[config.mk]
export PLATFORM = asap7
export DESIGN_NAME = switch_output_arbiter
export DESIGN_NICKNAME = d
export VERILOG_FILES = /design/src/rtl/packet_pkg.sv /design/src/rtl/rr_priority_picker.sv /design/src/rtl/switch_output_arbiter.sv
export SDC_FILE = /design/constraint.sdc
export NUM_CORES = 1
export LEC_CHECK = 0
export BUFFER_PORTS_ARGS = -buffer_cell BUFx2_ASAP7_75t_R
export CORE_AREA = 2.5 2.5 12.5 11.7
export CORNER = TC
export CTS_BUF_LIST = BUFx2_ASAP7_75t_R
export DETAILED_ROUTE_END_ITERATION = 10
export DIE_AREA = 0 0 15 14.2
export GPL_TIMING_DRIVEN = 0
export SLEW_MARGIN = 5
export SYNTH_ARGS = -nofsm -noshare
export SYNTH_HDL_FRONTEND = slang
export SYNTH_SLANG_ARGS = --single-unit
export TNS_END_PERCENT = 1
[constraint.sdc]
# times in ps, capacitances in fF
create_clock -name clk -period 490 [get_ports clk]
set_clock_uncertainty 15 [all_clocks]
set_input_delay 122.5 -clock clk [delete_from_list [all_inputs] [get_ports clk]]
set_output_delay 122.5 -clock clk [all_outputs]
set_load 2 [all_outputs]
[src/rtl/packet_pkg.sv]
// Shared packet types and constants for the 4-port switch datapath.
package packet_pkg;

    localparam int NUM_PORTS = 4;
    localparam int DATA_W    = 8;

    typedef logic [1:0]        port_idx_t;
    typedef logic [3:0]        port_mask_t;
    typedef logic [DATA_W-1:0] data_t;

    // One packet as seen at the head of an ingress buffer.
    typedef struct packed {
        data_t      data;
        port_mask_t source;
        port_mask_t target;
    } pkt_t;

    // Occupancy of a single-entry output register.
    typedef enum logic {
        ST_EMPTY = 1'b0,
        ST_FULL  = 1'b1
    } out_state_t;

endpackage

[src/rtl/rr_priority_picker.sv]
// Combinational round-robin picker: the first set request bit found when
// scanning from ptr upward (modulo 4) wins.
module rr_priority_picker
    import packet_pkg::*;
(
    input  port_mask_t req,
    input  port_idx_t  ptr,
    output port_mask_t winner,
    output port_idx_t  win_idx,
    output logic       any
);

    port_idx_t idx;

    // Scan ptr, ptr+1, ptr+2, ptr+3 and keep only the first hit.
    always_comb begin
        winner  = '0;
        win_idx = ptr;
        any     = 1'b0;
        idx     = ptr;
        for (int k = 0; k < NUM_PORTS; k++) begin
            idx = ptr + port_idx_t'(k);
            if (!any && req[idx]) begin
                any         = 1'b1;
                winner[idx] = 1'b1;
                win_idx     = idx;
            end
        end
    end

endmodule

[src/rtl/switch_output_arbiter.sv]
// Per-egress round-robin arbiter with a single-entry valid/ready output register.
module switch_output_arbiter
    import packet_pkg::*;
#(
    parameter int PORT_ID = 0,
    parameter int CNT_W   = 16
) (
    input  logic                  clk,
    input  logic                  rst_n,
    input  logic [3:0]            req_valid,
    input  logic [3:0][7:0]       req_data,
    input  logic [3:0][3:0]       req_source,
    input  logic [3:0][3:0]       req_target,
    output logic [3:0]            grant,
    output logic                  out_valid,
    output logic [7:0]            out_data,
    output logic [3:0]            out_source,
    input  logic                  out_ready,
    output logic [1:0]            last_grant,
    output logic [CNT_W-1:0]      pkt_count
);

    out_state_t       state_reg, state_next;
    port_idx_t        ptr_reg;
    data_t            data_reg;
    port_mask_t       source_reg;
    port_idx_t        last_grant_reg;
    logic [CNT_W-1:0] pkt_count_reg;

    port_mask_t elig;
    port_mask_t winner;
    port_idx_t  win_idx;
    logic       any_elig;
    logic       load;
    logic       grant_fire;

    // A request is eligible only if its target mask includes this egress port.
    generate
        for (genvar gi = 0; gi < NUM_PORTS; gi++) begin : g_elig
            assign elig[gi] = req_valid[gi] && req_target[gi][PORT_ID];
        end
    endgenerate

    rr_priority_picker u_picker (
        .req     (elig),
        .ptr     (ptr_reg),
        .winner  (winner),
        .win_idx (win_idx),
        .any     (any_elig)
    );

    assign out_valid  = (state_reg == ST_FULL);
    assign load       = !out_valid || out_ready;
    // rst_n gates the pop so no ingress is drained while the block is held in reset.
    assign grant_fire = rst_n && load && any_elig;
    assign grant      = grant_fire ? winner : '0;

    assign out_data   = data_reg;
    assign out_source = source_reg;
    assign last_grant = last_grant_reg;
    assign pkt_count  = pkt_count_reg;

    // Output register occupancy state.
    always_ff @(posedge clk or negedge rst_n) begin
        if (!rst_n) begin
            state_reg <= ST_EMPTY;
        end else begin
            state_reg <= state_next;
        end
    end

    // Next occupancy: a grant always fills the register; a drain without a refill empties it.
    always_comb begin
        state_next = state_reg;
        case (state_reg)
            ST_EMPTY: begin
                if (grant_fire) begin
                    state_next = ST_FULL;
                end
            end
            ST_FULL: begin
                if (grant_fire) begin
                    state_next = ST_FULL;
                end else if (out_ready) begin
                    state_next = ST_EMPTY;
                end
            end
            default: state_next = ST_EMPTY;
        endcase
    end

    // Capture the winning packet and advance the fairness pointer past the winner.
    always_ff @(posedge clk or negedge rst_n) begin
        if (!rst_n) begin
            data_reg       <= '0;
            source_reg     <= '0;
            last_grant_reg <= '0;
            ptr_reg        <= '0;
        end else if (grant_fire) begin
            data_reg       <= req_data[win_idx];
            source_reg     <= req_source[win_idx];
            last_grant_reg <= win_idx;
            ptr_reg        <= win_idx + 2'd1;
        end
    end

    // Count packets accepted by the egress; wraps naturally at 2^CNT_W.
    always_ff @(posedge clk or negedge rst_n) begin
        if (!rst_n) begin
            pkt_count_reg <= '0;
        end else if (out_valid && out_ready) begin
            pkt_count_reg <= pkt_count_reg + CNT_W'(1);
        end
    end

endmodule

[asap7_excerpts/config.mk]
# From asap7/config.mk (excerpt)
# A value set with ?= is a default, which the design's own settings replace.
export DONT_USE_CELLS          = *x1p*_ASAP7* *xp*_ASAP7*
export DONT_USE_CELLS          += SDF* ICG*
export MIN_ROUTING_LAYER       ?= M2
export MIN_CLK_ROUTING_LAYER   ?= M4
export MAX_ROUTING_LAYER       ?= M7
[asap7_excerpts/tech.lef]
# From asap7/lef/asap7_tech_1x_201209.lef (excerpt)
LAYER M1
  TYPE ROUTING ;
  DIRECTION VERTICAL ;
  PITCH 0.036 ;
  WIDTH 0.018 ;
END M1
LAYER M2
  TYPE ROUTING ;
  DIRECTION HORIZONTAL ;
  WIDTH 0.018 ;
  PITCH 0.045 0.036 ;
END M2
LAYER M3
  TYPE ROUTING ;
  DIRECTION VERTICAL ;
  PITCH 0.036 ;
  WIDTH 0.018 ;
END M3
LAYER M4
  TYPE ROUTING ;
  DIRECTION HORIZONTAL ;
  PITCH 0.048 ;
  WIDTH 0.024 ;
END M4
LAYER M5
  TYPE ROUTING ;
  DIRECTION VERTICAL ;
  PITCH 0.048 ;
  WIDTH 0.024 ;
END M5
LAYER M6
  TYPE ROUTING ;
  DIRECTION HORIZONTAL ;
  PITCH 0.064 ;
  WIDTH 0.032 ;
END M6
LAYER M7
  TYPE ROUTING ;
  DIRECTION VERTICAL ;
  PITCH 0.064 ;
  WIDTH 0.032 ;
  TYPE ROUTING ;
  DIRECTION VERTICAL ;
END M7
# From asap7/lef/asap7sc7p5t_28_R_1x_220121a.lef (excerpt)
SITE asap7sc7p5t
  CLASS CORE ;
  SIZE 0.054 BY 0.270 ;
END asap7sc7p5t
[asap7_excerpts/setRC.tcl]
# From asap7/setRC.tcl (excerpt)
# Resistance in kohm and capacitance in fF, per um of wire. Final timing uses extracted values instead.
set_layer_rc -layer M2 -resistance 4.62311E-02 -capacitance 1.84542E-01
set_layer_rc -layer M3 -resistance 3.63251E-02 -capacitance 1.53955E-01
set_layer_rc -layer M4 -resistance 2.03083E-02 -capacitance 1.89434E-01
set_layer_rc -layer M5 -resistance 1.93005E-02 -capacitance 1.71593E-01
set_layer_rc -layer M6 -resistance 1.18619E-02 -capacitance 1.76146E-01
set_layer_rc -layer M7 -resistance 1.25311E-02 -capacitance 1.47030E-01
set_wire_rc -signal -resistance 3.23151E-02 -capacitance 1.73323E-01
set_wire_rc -clock -resistance 5.13971E-02 -capacitance 1.44549E-01
[asap7_excerpts/cells.lib]
/* Excerpt of the cell library that the flow read, with its values unchanged. It holds, for a
   selection of cell families, the type with the most instances after synthesis of the first run.
   Some cells of the worst setup path after synthesis of the first run are included. Delay tables
   are given for some arcs of that path, cut to the rows and columns near its slews and loads. Where
   several tables fit an arc's edges, the slowest sets its delay; tables that set no delay on this
   path are left out. The other tables are samples, cut to their first index points. Units and
   nominal conditions, the same in each file, are given once. Everything else is left out. */
/* asap7/lib/NLDM/asap7sc7p5t_AO_RVT_TT_nldm_211120.lib.gz */
library (asap7sc7p5t_AO_RVT_TT_nldm_211120) {
  delay_model : table_lookup;
  capacitive_load_unit (1,ff);
  leakage_power_unit : "1pW";
  time_unit : "1ps";
  voltage_unit : "1V";
  nom_temperature : 25;
  nom_voltage : 0.7;
  operating_conditions (PVT_0P7V_25C) {
    process : 1;
    temperature : 25;
    voltage : 0.7;
  }
  lu_table_template (delay_template_7x7_x1) {
    variable_1 : input_net_transition;
    variable_2 : total_output_net_capacitance;
  }
  power_lut_template (power_template_7x7_x1) {
    variable_1 : input_transition_time;
    variable_2 : total_output_net_capacitance;
  }
  cell (AO22x1_ASAP7_75t_R) {
    area : 0.13122;
    leakage_power () {
      value : 109.675;
    }
    pin (Y) {
      direction : output;
      function : "(A1 * A2) + (B1 * B2)";
      timing () {
        related_pin : "A1";
        timing_sense : positive_unate;
        timing_type : combinational;
        when : "(A2 * !B1 * B2)";
        cell_fall (delay_template_7x7_x1) {
          index_1 ("5, 10");
          index_2 ("2.88, 5.76, 11.52");
          values ( \
            "34.0497, 43.9993, 62.9433", \
            "35.4936, 45.4341, 64.3971" \
          );
        }
      }
      internal_power () {
        related_pin : "B2";
        when : "(!A1 * !A2 * B1)";
        rise_power (power_template_7x7_x1) {
          index_1 ("5, 10, 20");
          index_2 ("0.72, 1.44, 2.88");
          values ( \
            "0.103749, 0.108001, 0.112025", \
            "0.10092, 0.104738, 0.108852", \
            "0.0961387, 0.0986518, 0.102473" \
          );
        }
      }
    }
    pin (A1) {
      direction : input;
      capacitance : 0.373286;
    }
    pin (A2) {
      direction : input;
      capacitance : 0.408576;
    }
    pin (B1) {
      direction : input;
      capacitance : 0.396932;
    }
    pin (B2) {
      direction : input;
      capacitance : 0.423442;
    }
  }
}
/* asap7/lib/NLDM/asap7sc7p5t_INVBUF_RVT_TT_nldm_220122.lib.gz */
library (asap7sc7p5t_INVBUF_RVT_TT_nldm_211120) {
  lu_table_template (delay_template_7x7_x1) {
    variable_1 : input_net_transition;
    variable_2 : total_output_net_capacitance;
  }
  cell (BUFx2_ASAP7_75t_R) {
    area : 0.0729;
    pin (Y) {
      direction : output;
      function : "A";
      timing () {
        related_pin : "A";
        timing_sense : positive_unate;
        timing_type : combinational;
        cell_fall (delay_template_7x7_x1) {
          index_1 ("10, 20, 40, 80");
          index_2 ("5.76, 11.52");
          values ( \
            "28.4881, 38.1668", \
            "32.0155, 41.7962", \
            "38.7057, 48.4234", \
            "48.1008, 57.9234" \
          );
        }
      }
    }
    pin (A) {
      direction : input;
      capacitance : 0.534279;
    }
  }
  cell (INVx1_ASAP7_75t_R) {
    area : 0.04374;
    leakage_power () {
      value : 51.1588;
    }
    pin (Y) {
      direction : output;
      function : "!A";
    }
    pin (A) {
      direction : input;
      capacitance : 0.619928;
    }
  }
}
/* asap7/lib/NLDM/asap7sc7p5t_OA_RVT_TT_nldm_211120.lib.gz */
library (asap7sc7p5t_OA_RVT_TT_nldm_211120) {
  lu_table_template (delay_template_7x7_x1) {
    variable_1 : input_net_transition;
    variable_2 : total_output_net_capacitance;
  }
  cell (OA211x2_ASAP7_75t_R) {
    area : 0.11664;
    pin (Y) {
      direction : output;
      function : "(A1 * B * C) + (A2 * B * C)";
      timing () {
        related_pin : "A1";
        timing_sense : positive_unate;
        timing_type : combinational;
        cell_fall (delay_template_7x7_x1) {
          index_1 ("20, 40");
          index_2 ("1.44, 2.88");
          values ( \
            "35.2463, 39.199", \
            "40.2139, 44.1153" \
          );
        }
      }
      timing () {
        related_pin : "C";
        timing_sense : positive_unate;
        timing_type : combinational;
        when : "(A1 * A2 * B)";
        cell_fall (delay_template_7x7_x1) {
          index_1 ("20, 40");
          index_2 ("1.44, 2.88");
          values ( \
            "42.104, 46.1781", \
            "49.774, 53.8421" \
          );
        }
      }
    }
    pin (A1) {
      direction : input;
      capacitance : 0.488092;
    }
    pin (A2) {
      direction : input;
      capacitance : 0.516908;
    }
    pin (B) {
      direction : input;
      capacitance : 0.393812;
    }
    pin (C) {
      direction : input;
      capacitance : 0.404454;
    }
  }
}
/* asap7/lib/NLDM/asap7sc7p5t_SEQ_RVT_TT_nldm_220123.lib */
library (asap7sc7p5t_SEQ_RVT_TT_nldm_220123) {
  power_lut_template (passive_power_template_7x1) {
    variable_1 : input_transition_time;
  }
  cell (DFFASRHQNx1_ASAP7_75t_R) {
    area : 0.37908;
    leakage_power () {
      value : 288.555;
    }
    pin (QN) {
      direction : output;
      function : "IQN";
    }
    pin (CLK) {
      direction : input;
      capacitance : 0.462899;
      internal_power () {
        when : "(!D * !RESETN * !SETN * !QN)";
        rise_power (passive_power_template_7x1) {
          index_1 ("5, 10");
          values ( \
            "0.267014, 0.264108" \
          );
        }
      }
    }
    pin (D) {
      direction : input;
      capacitance : 0.561679;
    }
    pin (RESETN) {
      direction : input;
      capacitance : 0.73979;
    }
    pin (SETN) {
      direction : input;
      capacitance : 1.07945;
    }
    ff (IQN,IQNN) {
      clear : "!SETN";
      clocked_on : "CLK";
      next_state : "!D";
      preset : "!RESETN";
    }
  }
}
/* asap7/lib/NLDM/asap7sc7p5t_SIMPLE_RVT_TT_nldm_211120.lib.gz */
library (asap7sc7p5t_SIMPLE_RVT_TT_nldm_211120) {
  cell (AND2x2_ASAP7_75t_R) {
    area : 0.08748;
    leakage_power () {
      value : 149.786;
    }
    pin (Y) {
      direction : output;
      function : "(A * B)";
    }
    pin (A) {
      direction : input;
      capacitance : 0.483326;
    }
    pin (B) {
      direction : input;
      capacitance : 0.526322;
    }
  }
  cell (NOR2x1_ASAP7_75t_R) {
    area : 0.08748;
    leakage_power () {
      value : 82.0628;
    }
    pin (Y) {
      direction : output;
      function : "(!A * !B)";
    }
    pin (A) {
      direction : input;
      capacitance : 1.00136;
    }
    pin (B) {
      direction : input;
      capacitance : 1.01718;
    }
  }
}
# Cells and area after synthesis of the first run, for the excerpt's cell types
[synth_cells_by_type]
columns = ["cell_type", "n", "total_area_um2"]
rows = [
  ["INVx1", 35, 1.531],
  ["DFFASRHQNx1", 33, 12.510],
  ["AND2x2", 33, 2.887],
  ["AO22x1", 30, 3.937],
  ["NOR2x1", 17, 1.487],
  ["BUFx2", 12, 0.875],
  ["OA211x2", 3, 0.350],
  ["types not in the excerpt (21)", 80, 9.535],
  ["all cells", 243, 33.111],
]

# Slew, load and delay along the worst setup path after synthesis of the first run
# OpenSTA, ideal clock, no wires.
[synth_path_start]
path_kind = "input -> output"
input_arrival_ps = 122.5
[synth_path_arcs]
columns = ["cell_type", "pins", "edge_in_out", "input_slew_ps", "load_fF", "arc_delay_ps", "t_out_ps"]
rows = [
  ["AO22x1", "A1->Y", "fall->fall", 0.0, 2.98, 33.0, 155.5],
  ["OA211x2", "A1->Y", "fall->fall", 25.8, 2.50, 39.6, 195.1],
  ["BUFx2", "A->Y", "fall->fall", 19.2, 8.85, 37.0, 232.0],
  ["BUFx2", "A->Y", "fall->fall", 33.8, 8.36, 41.0, 273.0],
  ["OA211x2", "C->Y", "fall->fall", 32.5, 2.00, 48.5, 321.5],
]
[synth_path_end]
arrival_time_ps = 321.5
required_ps = 352.5
path_slack_ps = 31.0

==> flow_summary.toml, run 1 <==
[timing]
maxSlewHeadroom_pct = 71.2
fmax_mhz = 2160
setup_tns_ps = 0
hold_ws_ps = 49.1
finalHoldViolCount = 0
period_share_pct = 94.6
period_minus_slack_ps = 463
layout_setup_ws_ps = 26.6
finalSetupViolCount = 0
drv_slew = 0
grt_setup_unrepaired = "false"
worstMarginPinSlew_ps = 92.1

[floorplanning]
coreArea_um2 = 88.5
die_area_um2 = 213
ios = 106
fp.dieW_um = 15
chipHeight_um = 14.2
start_util_pct = 37.4
rows = 33

[pwr]
pwr-share-seq_pct = 37.5
p_per_area_mw_per_mm2 = 8350
ir_drop_mv = 2.52
p_total_mw = 0.368
p_leak_nw = 27.7
p_clk_share_pct = 11.2
p_int_mw = 0.224
p_switching_mw = 0.144
swShare_pct = 39.1
combPwrFrac_pct = 51.3

[critical_path]
critical-path-top-delay-family = "compound AO/OA/AOI/OAI gates"
crit_required_ps = 353
startpoint_type = "primary input"
startpoint = "rst_n"
cp_slowest_stage_delay_ps = 62
critPathBufInv = 3
path_class = "in -> out"
timing.rr.start = "out_valid"
rr_worst_depth = 9
worstSetupEndpointType = "output pin"
regToRegSetupSlack_ps = 116
worst-endpoint-arrival_ps = 326
cp-endpoint = "grant[1]"
crit_chain = "BUFx4f, OA211x2, BUFx4f, OA211x2, BUFx2"
rr_endpoint = "out_data[6]"
path_max_fanout = 35
critPathSlowestCell = "OA211x2"
cp.depth = 5

[final_layout]
n_antenna_cell = 0
fin_nets = 448
ff_latch_area_um2 = 12.5
area_delta_synth_final_pct = 33.0
multi_input_area_um2 = 18.1
largest_reg_flops = 16
nFillCells = 508
drive_gt1_share_pct = 45.5

[yosys]
ys_seq_area_share_pct = 37.8
yosysUniqueCellTypes = 28
syn_avg_cell_area_um2 = 0.136
synth_warnings = 1
ys_seq_elements = 33
synth_area_leader_cell = "DFFASRHQNx1"
syn_inst = 243
synth_top_cell_area_share_pct = 37.8
syn-cell-area_um2 = 33.1
synth.area.top_cells = "DFFASRHQNx1, AO22x1, AND2x2"

[drt]
finalWirelength_um = 925
wl_per_cell_um = 2.08
drt-vias-per-instance = 6.26
num_vias = 2778
drtPass1Iterations = 4
drc = 0
drt_iter0_drc = 68
ant_nets = 0

[global_routing]
overflow = 0
grt_pass1_wl_um = 1380
grt_max_degree = 36
grt_pass1_vias = 2631
track_usage_pct = 5.11

[placement]
portBuffers = 93
dpl.hpwl_um = 761
gp_congestion = 0.522
post-place-ws_ps = -86.2

[clock_tree]
cts_hold_buf = 0
cts-root-buf = "BUFx2"
clock_latency_ps = 53
htreeDepth = 2
clk_pin_slew_worst_paths_ps = 32
clock_path_buffers = 2
cts_sinks = 33
cts_tree = "done"
numCtsBuffers = 5

[hold_path]
hp-class = "reg -> reg"

[run_status]
status = "complete, no violations"

[job]
cap_violations = 0
-- cell families after synthesis --
kind of cell / synth area share (%)
AND/OR/NAND/NOR: 21.3
AO/OA/AOI/OAI: 27.3
buffers and inverters: 7.53
flip-flops: 37.8
XOR/XNOR: 5.90
other: 0.132
-- power groups by stage --
stage / Sequential (mW) / Clock (mW) / Combinational (mW)
2_1_floorplan: 0.137 / 0 / 0.133
3_3_place_gp: 0.140 / 0 / 0.190
3_5_place_dp: 0.140 / 0 / 0.191
4_1_cts: 0.138 / 0.0416 / 0.193
5_1_grt: 0.140 / 0.0442 / 0.202
6_report: 0.138 / 0.0411 / 0.189
-- metrics by stage --
stage | instance area [um2] | utilization (%) | cells
6_report | 44.0 | 49.8 | 444
2_1_floorplan | 34.5 | - | 275
4_1_cts | 44.0 | 49.8 | 444
5_1_grt | 44.0 | 49.8 | 444
3_3_place_gp | 43.2 | 48.8 | 434
3_5_place_dp | 43.2 | 48.8 | 434
-- cells in the mapped netlist --
cell         count
XNOR2x2         10
NAND2x1          7
AND5x1           2
AND2x2          33
TIEHIx1          1
OA211x2          3
OR3x1            6
AO31x2           1
AO22x1          30
OA21x2           3
AOI21x1          2
NOR2x1          17
NAND3x1          1
OAI21x1          4
DFFASRHQNx1     33
BUFx3            1
AOI22x1          1
INVx1           35
OR5x1            2
AND3x1           1
BUFx2           12
AOI221x1         1
AO21x1          10
XNOR2x1          2
OR2x2            6
AO32x1           1
AO221x1         15
OR4x1            3
-- layer usage --
layer  up-vias  global-route usage, %  routed length, um
M7           -                      0                  0
M6           0                      0                  0
M5           0                   2.48                 75
M4          57                   4.46                150
M3         184                   8.89                370
M2        1460                   9.57                329
M1        1077                      -                  -
-- cell usage in the layout (no fill, tap or decap), types with 3 or more instances in the layout --
cell type and n:
AO21x1 10, INVx1 35, OR2x2 6, AO22x1 30
BUFx3 4, OR3x1 6, OAI21x1 4, XNOR2x2 10
AND2x2 33, DFFASRHQNx1 33, OR4x1 3, AO221x1 15
NAND2x1 7, OA21x2 3, NOR2x1 17, OA211x2 3
TIEHIx1 33, BUFx2 108
-- what timing repair did --
action / 4_1_cts / 5_1_grt
setup buffers: 3 / 0
resized for setup: 5 / 0
setup endpoints to repair: 4 / 0
-- area by class of cell --
type | count | share of cell area, %
Tap cell | 66 | 4.37
Timing Repair Buffer | 96 | 16.1
Tie cell | 33 | 3.28
Inverter | 35 | 3.48
Clock inverter | 2 | 0.265
Sequential cell | 33 | 28.4
Multi-Input combinational cell | 161 | 41.0
Buffer | 12 | 2.12
Clock buffer | 6 | 0.993
-- worst reg2reg max path, stage delays in order (launching register included) --
cell and delay (ps):
DFFASRHQNx1 72, OR2x2 27, OA211x2 30, BUFx3 21, BUFx3 29, BUFx3 28, AND5x1 38, AO21x1 26
BUFx2 36, AO221x1 33
-- how the worst min path moves through the flow --
stage	startpoint	end	slack (ps)	cells past startpoint
2_1_floorplan	pkt_count[15]	pkt_count[15]	57	2
5_1_grt	pkt_count[15]	pkt_count[15]	52	2
3_3_place_gp	pkt_count[15]	pkt_count[15]	51	2
3_5_place_dp	pkt_count[15]	pkt_count[15]	51	2
6_report	pkt_count[15]	pkt_count[15]	49	2
4_1_cts	pkt_count[15]	pkt_count[15]	50	2
(Power assumes the default switching activity.)
==> run 2, diff against run 1 <==
--- a/config.mk
+++ b/config.mk
@@ -6,14 +6,17 @@
 export NUM_CORES = 1
 export LEC_CHECK = 0
 export BUFFER_PORTS_ARGS = -buffer_cell BUFx2_ASAP7_75t_R
-export CORE_AREA = 2.5 2.5 12.5 11.7
+export CORE_AREA = 2.5 2.5 12.6 11.8
 export CORNER = TC
 export CTS_BUF_LIST = BUFx2_ASAP7_75t_R
 export DETAILED_ROUTE_END_ITERATION = 10
-export DIE_AREA = 0 0 15 14.2
+export DIE_AREA = 0 0 15.1 14.3
 export GPL_TIMING_DRIVEN = 0
+export RECOVER_POWER = 100
 export SLEW_MARGIN = 5
 export SYNTH_ARGS = -nofsm -noshare
 export SYNTH_HDL_FRONTEND = slang
+export SYNTH_HIERARCHICAL = 1
+export SYNTH_MINIMUM_KEEP_SIZE = 0
 export SYNTH_SLANG_ARGS = --single-unit
 export TNS_END_PERCENT = 1
==> run 2 against run 1 <==
Via count down 1.4%; routed wire length decreased by 3.4%; critical path type unchanged; die area increased by 1.4%; count of clock-buffer cells in the layout shrank 1; largest cell class unchanged; total power up 11%; worst hold slack got worse by 9.8 ps; cell count rose by 5.9%.
==> flow_summary.toml, run 2 <==
[hold_path]
hp-class = "reg -> reg"

[floorplanning]
die_area_um2 = 216
start_util_pct = 38.0
coreArea_um2 = 89.5
rows = 33
fp.dieW_um = 15.1
ios = 106
chipHeight_um = 14.3

[yosys]
syn-cell-area_um2 = 34.0
syn_avg_cell_area_um2 = 0.126
syn_inst = 270
async_flop_share_pct = 100
ys_seq_elements = 33
synth_warnings = 33
yosysUniqueCellTypes = 30
synthTopCellsByCount = "INVx1, DFFASRHQNx1, OA211x2"
synth.area.top_cells = "DFFASRHQNx1, OA211x2, INVx1"
yosysMostFrequentCell = "INVx1"
synth_area_leader_cell = "DFFASRHQNx1"
ys_seq_area_share_pct = 36.8
synth_ff_type = "DFFASRHQNx1"
synth_top_cell_area_share_pct = 36.8

[placement]
dpl.hpwl_um = 748
placed_cell_area_um2 = 44.1
gp_congestion = 0.545
portBuffers = 93

[global_routing]
grt_max_degree = 36
track_usage_pct = 5.07
grt_pass1_vias = 2722
grt_pass1_wl_um = 1410
overflow = 0

[drt]
drc = 0
m2_length_um = 311
drt-vias-per-instance = 5.83
dr_wl_m3_um = 377
finalWirelength_um = 894
drt_iter0_drc = 69
wl_m4_um = 97
ant_nets = 0
wl_per_cell_um = 1.90
maxUsedRoutingLayer = "M5"
drtPass1Iterations = 2
num_vias = 2740

[critical_path]
startpoint = "rst_n"
critPathSlowestCell = "OA211x2"
cp_slowest_stage_delay_ps = 91
path_max_fanout = 35
startpoint_type = "primary input"
worst-endpoint-arrival_ps = 335
path_class = "in -> out"
regToRegSetupSlack_ps = 126
crit_required_ps = 353
cp-endpoint = "grant[3]"
rr_endpoint = "out_data[2]"
worstSetupEndpointType = "output pin"
rr_worst_depth = 11
cp_common_cell = "BUFx2"
timing.rr.start = "ptr_reg[1]"
crit_chain = "BUFx2, OA211x2, AND2x2, BUFx2"

[timing]
period_minus_slack_ps = 472
period_share_pct = 96.4
drv_slew = 0
grt_setup_unrepaired = "false"
fmax_mhz = 2120
maxSlewHeadroom_pct = 50.4
worstMarginPinSlew_ps = 159
setup_tns_ps = 0
finalHoldViolCount = 0
finalSetupViolCount = 0
hold_ws_ps = 39.3

[clock_tree]
htreeDepth = 2
cts_hold_buf = 0
clock_latency_ps = 52
numCtsBuffers = 5
clock_path_buffers = 2
cts_tree = "done"
cts_sinks = 33
cts-root-buf = "BUFx2"
clk_pin_slew_worst_paths_ps = 31

[final_layout]
drive_gt1_share_pct = 45.3
final_cell_area_um2 = 44.8
final_cell_mix = "BUFx2, INVx1, DFFASRHQNx1, TIEHIx1, OA211x2"
largest_reg_flops = 16
fin_nets = 474
area_delta_synth_final_pct = 31.7
final_common_cell = "BUFx2"
n_antenna_cell = 0

[pwr]
p_per_area_mw_per_mm2 = 9110
ir_drop_mv = 2.62
p_leak_nw = 30.5

[job]
cap_violations = 0

[run_status]
status = "complete, no violations"
run 2: cell count changes after synthesis, sizes merged, moves of 3 or more:
cell and delta:
OR4 +5, INV +29, OA21 +3, XNOR2 +3, AO22 -28, AO221 -15, OA211 +24, OR5 +4
NOR2 -14, AND2 -21, OAI21 +12, BUF +3, OR3 +9, NAND2 +20
run 2: kinds of logic (layout without fill, tap and decap cells):
group | count (synthesis) | count (layout) | share of synthesized area, %
buffers and inverters | 80 | 182 | 13.1
and+or+nand+nor | 76 | 76 | 20.7
AOI/OAI and AO/OA | 65 | 65 | 21.9
DFF | 33 | 33 | 36.8
xor gates and xnor gates | 15 | 15 | 7.33
other | 1 | 33 | 0.129
run 2: critical path: cells and delay by family:
| family | cells | cell delay, ps |
|---|---|---|
| compound gates | 1 | 91 |
| simple gates | 1 | 29 |
| buf+inv | 2 | 79 |
run 2: metrics by stage:
stage                     util [%]  total power [mW]  std cells  worst slack (ps)
after floorplan                  -             0.311        302              22.1
after global placement        49.3             0.371        461             -28.4
after detailed placement      49.3             0.373        461             -29.4
after CTS                     49.8             0.413        467              4.94
after global routing          50.0             0.429        470              5.26
final                         50.0             0.408        470              17.6
run 2: worst min path at each step:
stage	cells past startpoint	slack (ps)	start	endpoint
after floorplan	1	40	out_data[0]	out_data[0]
after global placement	1	41	out_data[1]	out_data[1]
after detailed placement	1	42	out_source[0]	out_source[0]
after CTS	1	40	out_data[4]	out_data[4]
after global routing	1	41	out_data[3]	out_data[3]
final	1	39	out_data[7]	out_data[7]
run 2: layout make-up:
class | count | area (um2)
sequential | 33 | 12.5
fill | 565 | 44.7
buffer | 14 | 1.40
clock inverter | 3 | 0.204
inverter | 64 | 2.92
timing repair buffer | 96 | 7.03
tie | 33 | 1.44
multi-input combinational | 156 | 17.0
tap | 66 | 1.92
clock buffer | 5 | 0.365
run 2: power by group:
| part | internal (mW) | switching [mW] | total, mW |
|---|---|---|---|
| logic | 0.114 | 0.114 | 0.228 |
| clock network | 0.0126 | 0.0282 | 0.0408 |
| registers | 0.114 | 0.0248 | 0.139 |
| total | 0.241 | 0.167 | 0.408 |
run 2: timing repair:
action / 4_1_cts / 5_1_grt
setup buffers: 0 / 3
pin swaps: 0 / 1
resized for setup: 0 / 0
endpoints found under the setup margin: 4 / 4
run 2: per-layer routing:
layer	up-vias	GRT usage (%)
M1	1103	-
M2	1416	9.85
M3	155	8.58
M4	66	2.75
M5	0	4.04
M6	0	0
M7	-	0
==> run 3, diff against run 2 <==
--- a/config.mk
+++ b/config.mk
@@ -6,13 +6,14 @@
 export NUM_CORES = 1
 export LEC_CHECK = 0
 export BUFFER_PORTS_ARGS = -buffer_cell BUFx2_ASAP7_75t_R
-export CORE_AREA = 2.5 2.5 12.6 11.8
+export CORE_AREA = 0.5 0.5 10.6 9.8
 export CORNER = TC
 export CTS_BUF_LIST = BUFx2_ASAP7_75t_R
 export DETAILED_ROUTE_END_ITERATION = 10
-export DIE_AREA = 0 0 15.1 14.3
+export DIE_AREA = 0 0 11.1 10.3
 export GPL_TIMING_DRIVEN = 0
-export RECOVER_POWER = 100
+export HOLD_SLACK_MARGIN = 8.0
+export RECOVER_POWER = 25
 export SLEW_MARGIN = 5
 export SYNTH_ARGS = -nofsm -noshare
 export SYNTH_HDL_FRONTEND = slang
==> run 3 against run 2 <==
Critical path depth up 3; via count up 0.77%; first-iteration DRC count unchanged; non-clock buffer count down 2; sequential share of layout area up 0.11 points; critical path type unchanged; highest routed layer unchanged.
==> flow_summary.toml, run 3 (synthesis gave the netlist of run 2 again) <==
[run_status]
status = "complete, no violations"

[pwr]
ir_drop_mv = 2.52
p_per_area_mw_per_mm2 = 9030
p_leak_nw = 30.2

[drt]
drt_iter0_drc = 69
drtPass1Iterations = 3
drc = 0
ant_nets = 0
finalWirelength_um = 681
num_vias = 2761
drt-vias-per-instance = 5.89
wl_per_cell_um = 1.45

[clock_tree]
clock_path_buffers = 2
clk_pin_slew_worst_paths_ps = 29
clock_latency_ps = 51
numCtsBuffers = 5
cts_tree = "done"
cts_sinks = 33
htreeDepth = 2
cts-root-buf = "BUFx2"

[timing]
finalSetupViolCount = 0
grt_setup_unrepaired = "false"
period_share_pct = 93.3
drv_slew = 0
hold_ws_ps = 39.6
worstMarginPinSlew_ps = 161
fmax_mhz = 2190
period_minus_slack_ps = 457
finalHoldViolCount = 0
maxSlewHeadroom_pct = 49.6

[floorplanning]
ios = 106
fp.dieW_um = 11.1
chipHeight_um = 10.3
coreArea_um2 = 92.2
die_area_um2 = 114
rows = 34
start_util_pct = 36.9

[final_layout]
n_antenna_cell = 0
area_delta_synth_final_pct = 31.2
nFillCells = 560
final_cell_mix = "BUFx2, INVx1, DFFASRHQNx1, TIEHIx1, OA211x2"
final_cell_area_um2 = 44.6
fin_nets = 472
final_core_util_pct = 48.4
drive_gt1_share_pct = 44.9
final_common_cell = "BUFx2"
largest_reg_flops = 16

[global_routing]
grt_pass1_wl_um = 1140
grt_pass1_vias = 2840
overflow = 0
grt_max_degree = 36
track_usage_pct = 7.52

[critical_path]
crit_required_ps = 353
worstSetupEndpointType = "output pin"
path_class = "in -> out"
startpoint_type = "primary input"
worst-endpoint-arrival_ps = 320
path_max_fanout = 10

[job]
cap_violations = 0

[hold_path]
hp-class = "reg -> reg"

[placement]
portBuffers = 93
placed_cell_area_um2 = 44.2
gp_congestion = 0.545
dpl.hpwl_um = 556
==> run 3: cell count changes in the layout (fill, tap and decap cells not counted), sizes merged <==
cell / before / now
INV: 67 / 65
BUF: 115 / 114
==> run 3: routing by layer <==
layer	up-vias	GRT usage, %	routed length, um	share of wire [%]
M2	1435	16.7	266	39
M6	0	0	0	0
M4	63	1.77	47	6.9
M1	1097	-	-	-
M3	166	15.0	327	48
M5	0	3.28	40	5.9
M7	-	0	0	0
==> run 3: area by class of cell <==
class / instances / area [um2] / share of cell area (%)
Tap cell: 68 / 1.98 / 4.44
Clock buffer: 6 / 0.437 / 0.980
Buffer: 14 / 1.40 / 3.14
Sequential cell: 33 / 12.5 / 28.0
Multi-Input combinational cell: 156 / 17.0 / 38.1
Clock inverter: 1 / 0.0583 / 0.131
Timing Repair Buffer: 94 / 6.87 / 15.4
Tie cell: 33 / 1.44 / 3.24
Inverter: 64 / 2.92 / 6.54
==> run 3: final timing paths <==
kind                              start           to  slack, ps  cells after the start
max in group asynchronous         rst_n  out_data[5]        342                      1
max reg2reg                  ptr_reg[1]  out_data[7]        129                     11
min reg2reg                 out_data[1]  out_data[1]         40                      1
min                         out_data[1]  out_data[1]         40                      1
min in group asynchronous         rst_n  out_data[1]         75                      1
max                        req_valid[0]     grant[1]         33                      7
==> run 3: metrics by stage <==
stage / setup WS [ps] / setup TNS [ps] / instances / total power [mW]
3_5_place_dp: -27.6 / -109 / 463 / 0.369
6_report: 32.8 / 0 / 469 / 0.403
3_3_place_gp: -27.7 / -110 / 463 / 0.367
4_1_cts: 6.89 / 0 / 468 / 0.406
2_1_floorplan: 22.1 / 0 / 302 / 0.311
5_1_grt: 21.0 / 0 / 469 / 0.421
==> run 3: critical path: stages <==
cell	delay, ps
BUFx2	15
AND2x2	25
BUFx6f	24
OR4x1	41
OA211x2	44
AND2x2	25
BUFx2	21
==> run 3: report_power, final <==
group	total (mW)	internal, mW	switching (mW)
registers	0.139	0.114	0.0248
clock network	0.0379	0.0129	0.0250
logic	0.226	0.113	0.113
total	0.403	0.240	0.162
==> run 3: timing repair <==
action / CTS / global route
gates resized for setup: 0 / 0
cloned: 0 / 0
setup endpoints to repair: 4 / 4
pin swaps: 0 / 1
hold buffers: 0 / 0
setup buffers: 0 / 1
